### src/rtl/nf_host_if.sv
`default_nettype none
// ============================================================================
// Module   : nf_host_if
// Brief    : CPU register file and command sequencer for nand_flash_top.
//            Turns single-cycle CPU writes into a stable nfcr/address command
//            interface, tracks each operation until done or timeout, latches
//            status/id for readback and raises a maskable level interrupt.
// Revision : 1.0 - initial release
// ============================================================================
module nf_host_if #(
  parameter logic [23:0] TIMEOUT = 24'd2000000
) (
  input  logic        clk,
  input  logic        rst_n,
  input  logic        cpu_wr,
  input  logic        cpu_rd,
  input  logic [2:0]  cpu_addr,
  input  logic [31:0] cpu_wdata,
  output logic [31:0] cpu_rdata,
  output logic [7:0]  nfcr,
  output logic [31:0] nf_addr0,
  output logic [31:0] nf_addr1,
  input  logic        done,
  input  logic [7:0]  status,
  input  logic [31:0] id,
  output logic        irq
);

  localparam logic [0:0] ST_IDLE = 1'b0;
  localparam logic [0:0] ST_RUN  = 1'b1;

  localparam logic [2:0] A_CMD     = 3'd0;
  localparam logic [2:0] A_ADDR0   = 3'd1;
  localparam logic [2:0] A_ADDR1   = 3'd2;
  localparam logic [2:0] A_STAT    = 3'd3;
  localparam logic [2:0] A_ID      = 3'd4;
  localparam logic [2:0] A_IRQ     = 3'd5;
  localparam logic [2:0] A_ELAPSED = 3'd6;

  logic [0:0]  state_q, state_d;
  logic [6:0]  op_q, op_d;
  logic        go_q, go_d;
  logic [31:0] addr0_q, addr0_d;
  logic [31:0] addr1_q, addr1_d;
  logic [23:0] cnt_q, cnt_d;
  logic [23:0] elapsed_q, elapsed_d;
  logic [7:0]  status_q, status_d;
  logic [31:0] id_q, id_d;
  logic [2:0]  irq_en_q, irq_en_d;
  logic [2:0]  flags_q, flags_d;     // {timeout, overrun, done}
  logic        done_dly_q, done_dly_d;
  logic [31:0] rdata_q, rdata_d;

  logic        busy;
  logic        wr_cmd, wr_addr0, wr_addr1, wr_irq;
  logic        go_req, done_edge, tmo_hit;

  assign wr_cmd   = cpu_wr && (cpu_addr == A_CMD);
  assign wr_addr0 = cpu_wr && (cpu_addr == A_ADDR0);
  assign wr_addr1 = cpu_wr && (cpu_addr == A_ADDR1);
  assign wr_irq   = cpu_wr && (cpu_addr == A_IRQ);

  assign go_req   = wr_cmd && cpu_wdata[7] && !busy;
  // The first RUN cycle (counter still 0) never completes, so a done level
  // carried over from before the go cannot end the operation instantly.
  assign done_edge = busy && done && !done_dly_q && (cnt_q != 24'd0);
  // A simultaneous done edge takes priority over the terminal count.
  assign tmo_hit   = busy && (cnt_q == (TIMEOUT - 24'd1)) && !done_edge;

  // Operation state register.
  always_ff @(posedge clk or negedge rst_n) begin
    if (!rst_n) state_q <= ST_IDLE;
    else        state_q <= state_d;
  end

  // Next-state: launch on go, return to idle on completion or timeout.
  always_comb begin
    state_d = state_q;
    case (state_q)
      ST_IDLE: if (go_req) state_d = ST_RUN;
      ST_RUN:  if (done_edge || tmo_hit) state_d = ST_IDLE;
      default: state_d = ST_IDLE;
    endcase
  end

  // Outputs derived from state and held registers.
  always_comb begin
    busy     = (state_q == ST_RUN);
    nfcr     = {go_q, op_q};
    nf_addr0 = addr0_q;
    nf_addr1 = addr1_q;
    irq      = |(flags_q & irq_en_q);
  end

  assign cpu_rdata = rdata_q;

  // Register file, counter, capture and flag update.
  always_comb begin
    op_d       = op_q;
    go_d       = go_req;
    addr0_d    = addr0_q;
    addr1_d    = addr1_q;
    cnt_d      = cnt_q;
    elapsed_d  = elapsed_q;
    status_d   = status_q;
    id_d       = id_q;
    irq_en_d   = irq_en_q;
    done_dly_d = done;
    rdata_d    = rdata_q;

    // Command and addresses are frozen while an operation is in flight.
    if (wr_cmd && !busy)   op_d    = cpu_wdata[6:0];
    if (wr_addr0 && !busy) addr0_d = cpu_wdata;
    if (wr_addr1 && !busy) addr1_d = cpu_wdata;

    if (go_req)    cnt_d = 24'd0;
    else if (busy) cnt_d = cnt_q + 24'd1;

    if (done_edge) begin
      elapsed_d = cnt_q;
      status_d  = status;
      id_d      = id;
    end else if (tmo_hit) begin
      elapsed_d = TIMEOUT;
    end

    if (wr_irq) irq_en_d = cpu_wdata[2:0];

    // W1C clear first, then set, so a coincident set survives.
    flags_d = flags_q & ~({3{wr_irq}} & cpu_wdata[10:8]);
    flags_d = flags_d | {tmo_hit, wr_cmd && busy, done_edge};

    // Read mux samples the pre-write register contents.
    if (cpu_rd) begin
      case (cpu_addr)
        A_CMD:     rdata_d = {25'b0, op_q};
        A_ADDR0:   rdata_d = addr0_q;
        A_ADDR1:   rdata_d = addr1_q;
        A_STAT:    rdata_d = {16'b0, 4'b0, flags_q, busy, status_q};
        A_ID:      rdata_d = id_q;
        A_IRQ:     rdata_d = {21'b0, flags_q, 5'b0, irq_en_q};
        A_ELAPSED: rdata_d = {8'b0, elapsed_q};
        default:   rdata_d = 32'b0;
      endcase
    end
  end

  // Datapath registers; reset clears everything, dropping nfcr at once.
  always_ff @(posedge clk or negedge rst_n) begin
    if (!rst_n) begin
      op_q       <= 7'b0;
      go_q       <= 1'b0;
      addr0_q    <= 32'b0;
      addr1_q    <= 32'b0;
      cnt_q      <= 24'b0;
      elapsed_q  <= 24'b0;
      status_q   <= 8'b0;
      id_q       <= 32'b0;
      irq_en_q   <= 3'b0;
      flags_q    <= 3'b0;
      done_dly_q <= 1'b0;
      rdata_q    <= 32'b0;
    end else begin
      op_q       <= op_d;
      go_q       <= go_d;
      addr0_q    <= addr0_d;
      addr1_q    <= addr1_d;
      cnt_q      <= cnt_d;
      elapsed_q  <= elapsed_d;
      status_q   <= status_d;
      id_q       <= id_d;
      irq_en_q   <= irq_en_d;
      flags_q    <= flags_d;
      done_dly_q <= done_dly_d;
      rdata_q    <= rdata_d;
    end
  end

endmodule
`default_nettype wire
### config.mk
export PLATFORM = ihp-sg13g2
export DESIGN_NAME = nf_host_if
export DESIGN_NICKNAME = d
export VERILOG_FILES = /design/src/rtl/nf_host_if.sv
export SDC_FILE = /design/constraint.sdc
export NUM_CORES = 1
export LEC_CHECK = 0
export BUFFER_PORTS_ARGS = -buffer_cell sg13g2_buf_4
export CAP_MARGIN = 20
export CORE_ASPECT_RATIO = 2
export CORE_MARGIN = 20
export CORE_UTILIZATION = 35
export CTS_CLUSTER_DIAMETER = 40
export DETAILED_ROUTE_END_ITERATION = 12
export HOLD_SLACK_MARGIN = 0.1
export PLACE_DENSITY_LB_ADDON = 0.25
export SETUP_SLACK_MARGIN = 0.3
export SYNTH_ARGS = -nofsm -noshare
export SYNTH_HDL_FRONTEND = slang
export SYNTH_SLANG_ARGS = --single-unit
### constraint.sdc
create_clock -name clk -period 3.65 [get_ports clk]
set_input_delay 0.1825 -clock clk [delete_from_list [all_inputs] [get_ports clk]]
set_output_delay 0.1825 -clock clk [all_outputs]
set_load 0.1 [all_outputs]
==> metrics, run 1 <==
Final Max Tran Viols=0; fraction of layout cells with a size suffix above 1=20.50%; violated checks=max-fanout violations; synthesized flop and latch total=200; Tot Pwr=10.52 mW; final sum of negative setup slack=0 ns; Crit path top cell by count=buf_1; via count=7776; Ant. Diodes=0; worst clock skew=0.008523 ns; average size of a mapped cell=20.82 µm²; Crit Path Category=in -> reg; startpoint types=primary input; Pleak=1862 nW; max-cap viol count=0; RSZ-0062 raised after global routing=no; Fmax=0.5267 GHz; final net count=1264; CTS sink cnt=200; WL per Instance=36.76 µm; Die Y=359.3 µm; Metal4 wire len=1.424 mm; post-detail-place hpwl=34.63 mm; Ports=185; DRC viols=0; GP Congestion=0.4846; status=finished with violations; number of H-tree levels=5; clock latency on the worst-skew pair=0.29 ns; worst slew pin tran=0.4715 ns; compound-gate portion of the synthesized area=7.521%; GR Overflow Total=0; VDD IR max=0.003087 V; slowest CP cell=dlygate4sd3_1; Rel. slew slack=81.20%; CTS buffer count=49; library cells used by synthesis=33; Yosys warnings=1; crit path cell chain=dlygate4sd3_1 -> buf_4 -> nand3b_1 -> a21oi_2 -> buf_2 -> buf_1 -> buf_1 -> mux2_1; P per Cell Area=442.7 nW/µm²; DR iter-0 viols=447; Metal3 wire length=18.03 mm; CP peak stage delay=0.35 ns; commonest non-fill, non-tap cell in the layout=dfrbpq_1; Total GRT Usage=8.083%; first-pass GRT wire length=63.48 mm; XOR/XNOR share of the synthesized area=1.058%; WP buf/inv=5; CTS tree=done; initial core utilization=35.68%; pins over their fanout limit=1; Final ANT Viol Nets=0; Buffers on Ports=184; worst hold path type=in -> reg; cell family with most CP delay=buffers and inverters; final wirelength=43.75 mm; Max clock buf depth=3; DR top layer=Metal4; Cell Area, Synth=17840 µm²; DRT Pass-1 Iters=5; Final Cycle Share=52.02%; Worst-path clk slew=0.02 ns; sequential element share of the synthesized area=54.92%; commonest non-fill, non-tap cells in the layout=dfrbpq_1, buf_4, mux2_1; Tmin final=1.899 ns; hold slack=0.1573 ns; Fin. Hold Viols=0; CP Max Fanout=8; main combinational cell family by area after synthesis=multiplexers; Simple-Gate Fraction of Synth Area=12.36%; vias in the first global route=8009; Synth Net Count=937; Vias/cell=6.534; FP Rows=83; worst endpoint required time=3.82 ns; Core Area=50000 µm²; synth-to-layout area growth=33.24%; WP data arrival=2.07 ns; Synth Flop Type=dfrbpq_1; die area=71730 µm²; mux contribution to synthesized area=17.82%; CTS root buf=buf_16; Final Setup Violations=0; post-synthesis cell count=857; pin count of the biggest net entering global routing=17; Post-Route Utilization=47.54%; initial antenna violation count=0; Die X=199.6 µm; well tap count=0; CP Capture Type=flip-flop; Metal2 wire length=24.29 mm; post-CTS setup buffers=0
cell type report:
cell class                      count  area, µm²
Fill cell                        2755      26230
Sequential cell                   200       9798
Multi-Input combinational cell    542       6915
Timing Repair Buffer              361       4629
Clock buffer                       49       2223
Inverter                           30      163.3
Clock inverter                      8      43.55
synthesized netlist by cell type (all sizes together) (2+ instances only):
cell / n / area [µm²]
dfrbpq: 200 / 9798
mux2: 171 / 3103
buf: 85 / 965.3
nand3: 54 / 489.9
o21ai: 53 / 480.8
nand2: 42 / 304.8
nor2: 34 / 246.8
inv: 30 / 163.3
a22oi: 26 / 282.1
a221oi: 22 / 319.3
and2: 21 / 190.5
nor4: 20 / 293.9
nor3: 15 / 150.6
a21oi: 14 / 132.5
nand4: 14 / 152.4
a21o: 10 / 127.0
nor2b: 8 / 72.58
nand3b: 7 / 88.91
xnor2: 7 / 101.6
and4: 6 / 87.09
xor2: 6 / 87.09
or3: 4 / 50.80
and3: 3 / 38.10
mux4: 2 / 76.20
or4: 2 / 29.03
state kept, by name (all words and copies together), names as in the netlist:
register	cells
nf_addr0	32
irq_en_q	3
status_q	8
op_q	7
done_dly_q	1
elapsed_q	24
flags_q	3
go_q	1
cpu_rdata	32
id_q	32
nf_addr1	32
cnt_q	24
busy	1
power breakdown:
| group | total, mW | internal (mW) | switching, mW |
|---|---|---|---|
| clock | 2.73 | 1.95 | 0.781 |
| sequential | 4.62 | 4.12 | 0.493 |
| combinational | 3.17 | 1.10 | 2.07 |
logic make-up after synthesis:
kind of cell    Yosys count
compound gates          125
xor+xnor                 13
buf+inv                 115
flops                   200
mux                     173
simple gates            231
worst paths after layout:
kind / startpoint / to / slack, ns / cells past startpoint
worst min register to register: cpu_rdata[4]$_DFFE_PN0P_ / cpu_rdata[4]$_DFFE_PN0P_ / 0.30 / 2
max in group asynchronous: rst_n / nf_addr1[4]$_DFFE_PN0P_ / 2.11 / 6
worst max register to register: busy$_DFF_PN0_ / status_q[2]$_DFFE_PN0P_ / 1.79 / 6
min in group asynchronous: rst_n / id_q[17]$_DFFE_PN0P_ / 0.46 / 2
worst min-delay path: cpu_rd / cpu_rdata[11]$_DFFE_PN0P_ / 0.16 / 2
worst max-delay path: done / status_q[2]$_DFFE_PN0P_ / 1.75 / 8
metrics by stage:
stage	area, µm²	instances	worst slack [ns]
after detailed placement	20300	1059	1.668
after floorplan	17840	857	2.428
after global routing	23770	1190	1.616
after CTS	23750	1189	1.736
after global placement	20300	1059	1.746
final	23770	1190	1.751
per-layer routing:
layer,vias to the layer above,track usage (%)
Metal1,3888,-
Metal2,3692,21.79
Metal3,196,11.53
Metal4,0,0.1107
Metal5,-,0
repair_timing:
action / 4_1_cts / 5_1_grt
gates resized for setup: 0 / 0
hold endpoints to repair: 116 / 2
hold buffers: 73 / 1
Power figures use the tool's default switching activity.
==> run 2, diff against run 1 <==
==> constraint.sdc (replaced) <==
create_clock -name clk -period 1.96 [get_ports clk]
set_input_delay 0.098 -clock clk [delete_from_list [all_inputs] [get_ports clk]]
set_output_delay 0.098 -clock clk [all_outputs]
set_load 0.1 [all_outputs]
==> run 2 against run 1 <==
Total power grew 86%. Non-clock buffer count grew 20. First-iteration DRC count grew 17%. Setup slack lost 1.4 ns. Clock power grew 86%. The run still ends with max-fanout violations unresolved. Critical path depth is the same.
==> metrics, run 2 (same netlist as run 1, synthesis figures left out) <==
Die Y=359.3 µm; final wirelength=43.73 mm; Design Area, Final=23980 µm²; initial core utilization=35.68%; die area=71730 µm²; Tot Pwr=19.58 mW; GP Congestion=0.4850; synth-to-layout area growth=34.44%; Tmin final=1.583 ns; post-CTS setup buffers=0; CTS buffer count=49; well tap count=0; Die X=199.6 µm; vias in the first global route=8225; number of H-tree levels=5; worst clock skew=0.01137 ns; DR iter-0 viols=525; Fmax=0.6317 GHz; CTS root buf=buf_16; Vias/cell=6.479; max-cap viol count=0; Total GRT Usage=8.104%; Final Max Tran Viols=0; Final Cycle Share=80.76%; Crit Path Category=in -> reg; WP data arrival=1.75 ns; post-detail-place hpwl=34.93 mm; worst slew pin tran=0.4743 ns; Post-Route Utilization=47.97%; Reg area=9798 µm²; Inst Count DP=1076; P per Cell Area=816.5 nW/µm²; WL per Instance=36.14 µm; Buffers on Ports=184; dpl cell area=20460 µm²; Ports=185; clock latency on the worst-skew pair=0.30 ns; pin count of the biggest net entering global routing=17; reg2reg path depth=5; slowest CP cell=dlygate4sd3_1; FP Rows=83; Crit path top cell by count=buf_1; Hold Crit Start=cpu_addr[0]; pins over their fanout limit=1; Rel. slew slack=81.08%; CP Capture Type=flip-flop; Ant. Diodes=0; Max clock buf depth=3; # fillers=2801; hold slack=0.1543 ns; status=finished with violations; final net count=1284; crit path cell chain=dlygate4sd3_1 -> buf_4 -> buf_1 -> nor2b_1 -> nand2_1 -> buf_2 -> buf_1 -> mux2_1; initial antenna violation count=0; VDD IR max=0.01101 V; Core Area=50000 µm²; Final Setup Violations=0; commonest non-fill, non-tap cells in the layout=dfrbpq_1, buf_4, mux2_1; Multi-input gate area=6915 µm²; Worst-path clk slew=0.02 ns; Hold Crit Depth=4; RSZ-0062 raised after global routing=no; pre-CTS setup slack=0.4590 ns; fraction of layout cells with a size suffix above 1=21.16%; startpoint types=primary input; GR Overflow Total=0; Fin. Hold Viols=0; commonest non-fill, non-tap cell in the layout=dfrbpq_1; violated checks=max-fanout violations; CP peak stage delay=0.37 ns; worst hold path type=in -> reg; CP Max Fanout=8; CTS tree=done; DRT Pass-1 Iters=4; first-pass GRT wire length=64.63 mm; worst endpoint required time=2.13 ns; CP startpoint=cpu_addr[1]; DRC viols=0; final std cells w/o fill=1210; Pleak=1836 nW; final setup margin=0.3770 ns; via count=7839; Final ANT Viol Nets=0; final sum of negative setup slack=0 ns; CTS sink cnt=200; RR Startpoint=cnt_q[2]$_DFFE_PN0P_
[run 2: cell types whose count changed in the layout (fill, tap and decap cells not counted)]
cell and change:
dlygate4sd3_1 +3, buf_1 +5, buf_2 +10, buf_4 +1, buf_8 +1
[run 2: worst paths after layout]
path                                             end  slack, ns
max                         nf_addr1[26]$_DFFE_PN0P_       0.38
min                             flags_q[1]$_DFF_PN0_       0.15
max reg2reg                 elapsed_q[0]$_DFFE_PN0P_       0.46
min reg2reg                 cpu_rdata[4]$_DFFE_PN0P_       0.30
max in group asynchronous  cpu_rdata[29]$_DFFE_PN0P_       0.84
min in group asynchronous       id_q[21]$_DFFE_PN0P_       0.39
[run 2: repair_timing]
action                    in CTS  in global routing
gates resized for setup        0                  0
hold endpoints to repair     125                  0
hold buffers                  77                  0
[run 2: critical path, delay by kind of cell]
family,cells,cell delay (ns)
and+or+nand+nor,2,0.46
buffers and inverters,5,1.03
muxes,1,0.16
[run 2: report_power, final]
part	total [mW]	internal, mW	switching, mW
logic	5.88	2.06	3.82
clock network	5.08	3.63	1.45
registers	8.62	7.68	0.936
total	19.6	13.4	6.21
[run 2: area by class of cell]
cell class,count,share of cell area [%]
Timing Repair Buffer,381,20.19
Sequential cell,200,40.85
Clock buffer,49,9.267
Multi-Input combinational cell,542,28.83
Inverter,30,0.6808
Clock inverter,8,0.1816
[run 2: layer usage]
metal / track usage [%] / up-vias / wire length [µm]
Metal1: - / 3943 / -
Metal2: 21.83 / 3723 / 24720
Metal4: 0.1107 / 0 / 989
Metal3: 11.57 / 173 / 18020
Metal5: 0 / - / 0
==> run 3, diff against run 2 <==
==> constraint.sdc (replaced) <==
create_clock -name clk -period 1.65 [get_ports clk]
set_input_delay 0.0825 -clock clk [delete_from_list [all_inputs] [get_ports clk]]
set_output_delay 0.0825 -clock clk [all_outputs]
set_load 0.1 [all_outputs]
==> run 3 against run 2 <==
The run still ends with max-fanout violations unresolved. Cell count grew 2.4%. Routed wire length is 2.6% higher. Total power rose by 19%. Design area rose by 1.5%. Sequential share of layout area fell by 0.59 points. Sequential power increased by 18%. Sequential cell count unchanged. Clock skew barely moved.
==> metrics, run 3 (same netlist as run 1, synthesis figures left out) <==
commonest non-fill, non-tap cell in the layout=dfrbpq_1; Crit Path Category=reg -> reg; Reg area=9803 µm²; Multi-input gate area=6935 µm²; Ports=185; WL per Instance=36.20 µm; worst hold path type=in -> async; startpoint types=flip-flop; final setup margin=0.3807 ns; fraction of layout cells with a size suffix above 1=23.49%; Metal4 Usage GRT=0.3443%; CTS root buf=buf_16; Design Area, Final=24350 µm²; setup slack, reg-to-reg=0.38 ns; Tmin final=1.269 ns; Sequential Power Share=43.8%; DRC viols=0; Fin. Hold Viols=0; final std cells w/o fill=1239; Tot Pwr=23.34 mW; pins over their fanout limit=1; hold slack=0.1272 ns; Total GRT Usage=8.307%; status=finished with violations; Max clock buf depth=3; switch share=31.72%; DR iter-0 viols=390; DRT Pass-1 Iters=4; vias in the first global route=8214; combinational share of power=30.3%; Worst-path clk slew=0.02 ns; pre-CTS setup slack=0.2127 ns; violated checks=max-fanout violations; post-detail-place hpwl=35.33 mm; Pint=15.93 mW; Vias/cell=6.483; number of H-tree levels=5; Final Cycle Share=76.93%; CP Max Fanout=7; Die Y=359.3 µm; RSZ-0062 raised after global routing=yes; worst clock skew=0.01125 ns; Final Max Tran Viols=0; dpl cell area=20690 µm²; P per Cell Area=958.6 nW/µm²; synth-to-layout area growth=36.47%; final wirelength=44.85 mm; commonest non-fill, non-tap cells in the layout=dfrbpq_1, buf_4, mux2_1; initial core utilization=35.68%; Core Area=50000 µm²; final net count=1313; via count=8032; GP Congestion=0.4866; Final ANT Viol Nets=0; CTS tree=done; CTS buffer count=49; Ant. Diodes=0; Post-Route Utilization=48.70%; worst slew pin tran=0.5645 ns; WP data arrival=1.43 ns; well tap count=0; final sum of negative setup slack=0 ns; routing usage on Metal2=22.55%; FP Rows=83; proportion of power drawn by the clock network=25.9%; first-pass GRT wire length=65.66 mm; CTS sink cnt=200; busiest metal layer after global routing=Metal2; # fillers=2733; Rel. slew slack=77.49%; initial antenna violation count=0; P_sw=7.403 mW; R2R Path End=elapsed_q[21]$_DFFE_PN0P_; Die X=199.6 µm; RR Startpoint=busy$_DFF_PN0_; die area=71730 µm²; Pleak=1835 nW; GR Overflow Total=0; CP Capture Type=flip-flop; clock latency on the worst-skew pair=0.30 ns; max-cap viol count=0; VDD IR max=0.01761 V; worst endpoint required time=1.81 ns; Buffers on Ports=184; Inst Count DP=1094; pin count of the biggest net entering global routing=17; Metal3 GRT Util=11.54%; Final Setup Violations=0; reg2reg path depth=7; Fmax=0.7879 GHz
## run 3: critical path, cell delays in order (launching register included)
cell	delay [ns]
dfrbpq_1	0.23
buf_2	0.14
and4_1	0.17
nand4_1	0.13
buf_4	0.11
buf_1	0.14
o21ai_1	0.12
nand3_1	0.09
## run 3: power by group through the flow
stage	registers, mW	clock network [mW]	logic (mW)
5_1_grt	10.4	6.29	7.43
4_1_cts	10.2	6.08	7.11
3_5_place_dp	10.3	0	6.95
6_report	10.2	6.04	7.07
3_3_place_gp	10.3	0	6.92
2_1_floorplan	12.9	0	2.17
## run 3: repair_timing
| action | in CTS | in global routing |
|---|---|---|
| pin swaps | 5 | 8 |
| resized for setup | 5 | 14 |
| hold buffers | 75 | 0 |
| setup buffers | 2 | 11 |
| hold endpoints to repair | 123 | 0 |
| setup endpoints to repair | 47 | 82 |
## run 3: worst max-delay path by stage
stage	cells after the start	end	start	slack [ns]
2_1_floorplan	9	elapsed_q[10]$_DFFE_PN0P_	cnt_q[0]$_DFFE_PN0P_	0.43
3_3_place_gp	6	id_q[18]$_DFFE_PN0P_	cnt_q[0]$_DFFE_PN0P_	0.25
3_5_place_dp	6	id_q[20]$_DFFE_PN0P_	cnt_q[0]$_DFFE_PN0P_	0.21
4_1_cts	6	elapsed_q[22]$_DFFE_PN0P_	busy$_DFF_PN0_	0.30
5_1_grt	7	elapsed_q[14]$_DFFE_PN0P_	cnt_q[1]$_DFFE_PN0P_	0.21
6_report	7	elapsed_q[21]$_DFFE_PN0P_	busy$_DFF_PN0_	0.38
## run 3: per-layer routing
layer	wire length [µm]	part of all wire (%)
Metal5	12	0.027
Metal4	1829	4.1
Metal3	18070	40
Metal2	24950	56
## run 3: cell type report
cell class / instances / share of cell area, %
multi-input combinational: 542 / 28.48
clock buffer: 49 / 9.129
clock inverter: 8 / 0.1789
timing repair buffer: 410 / 21.28
inverter: 30 / 0.6707
sequential: 200 / 40.26
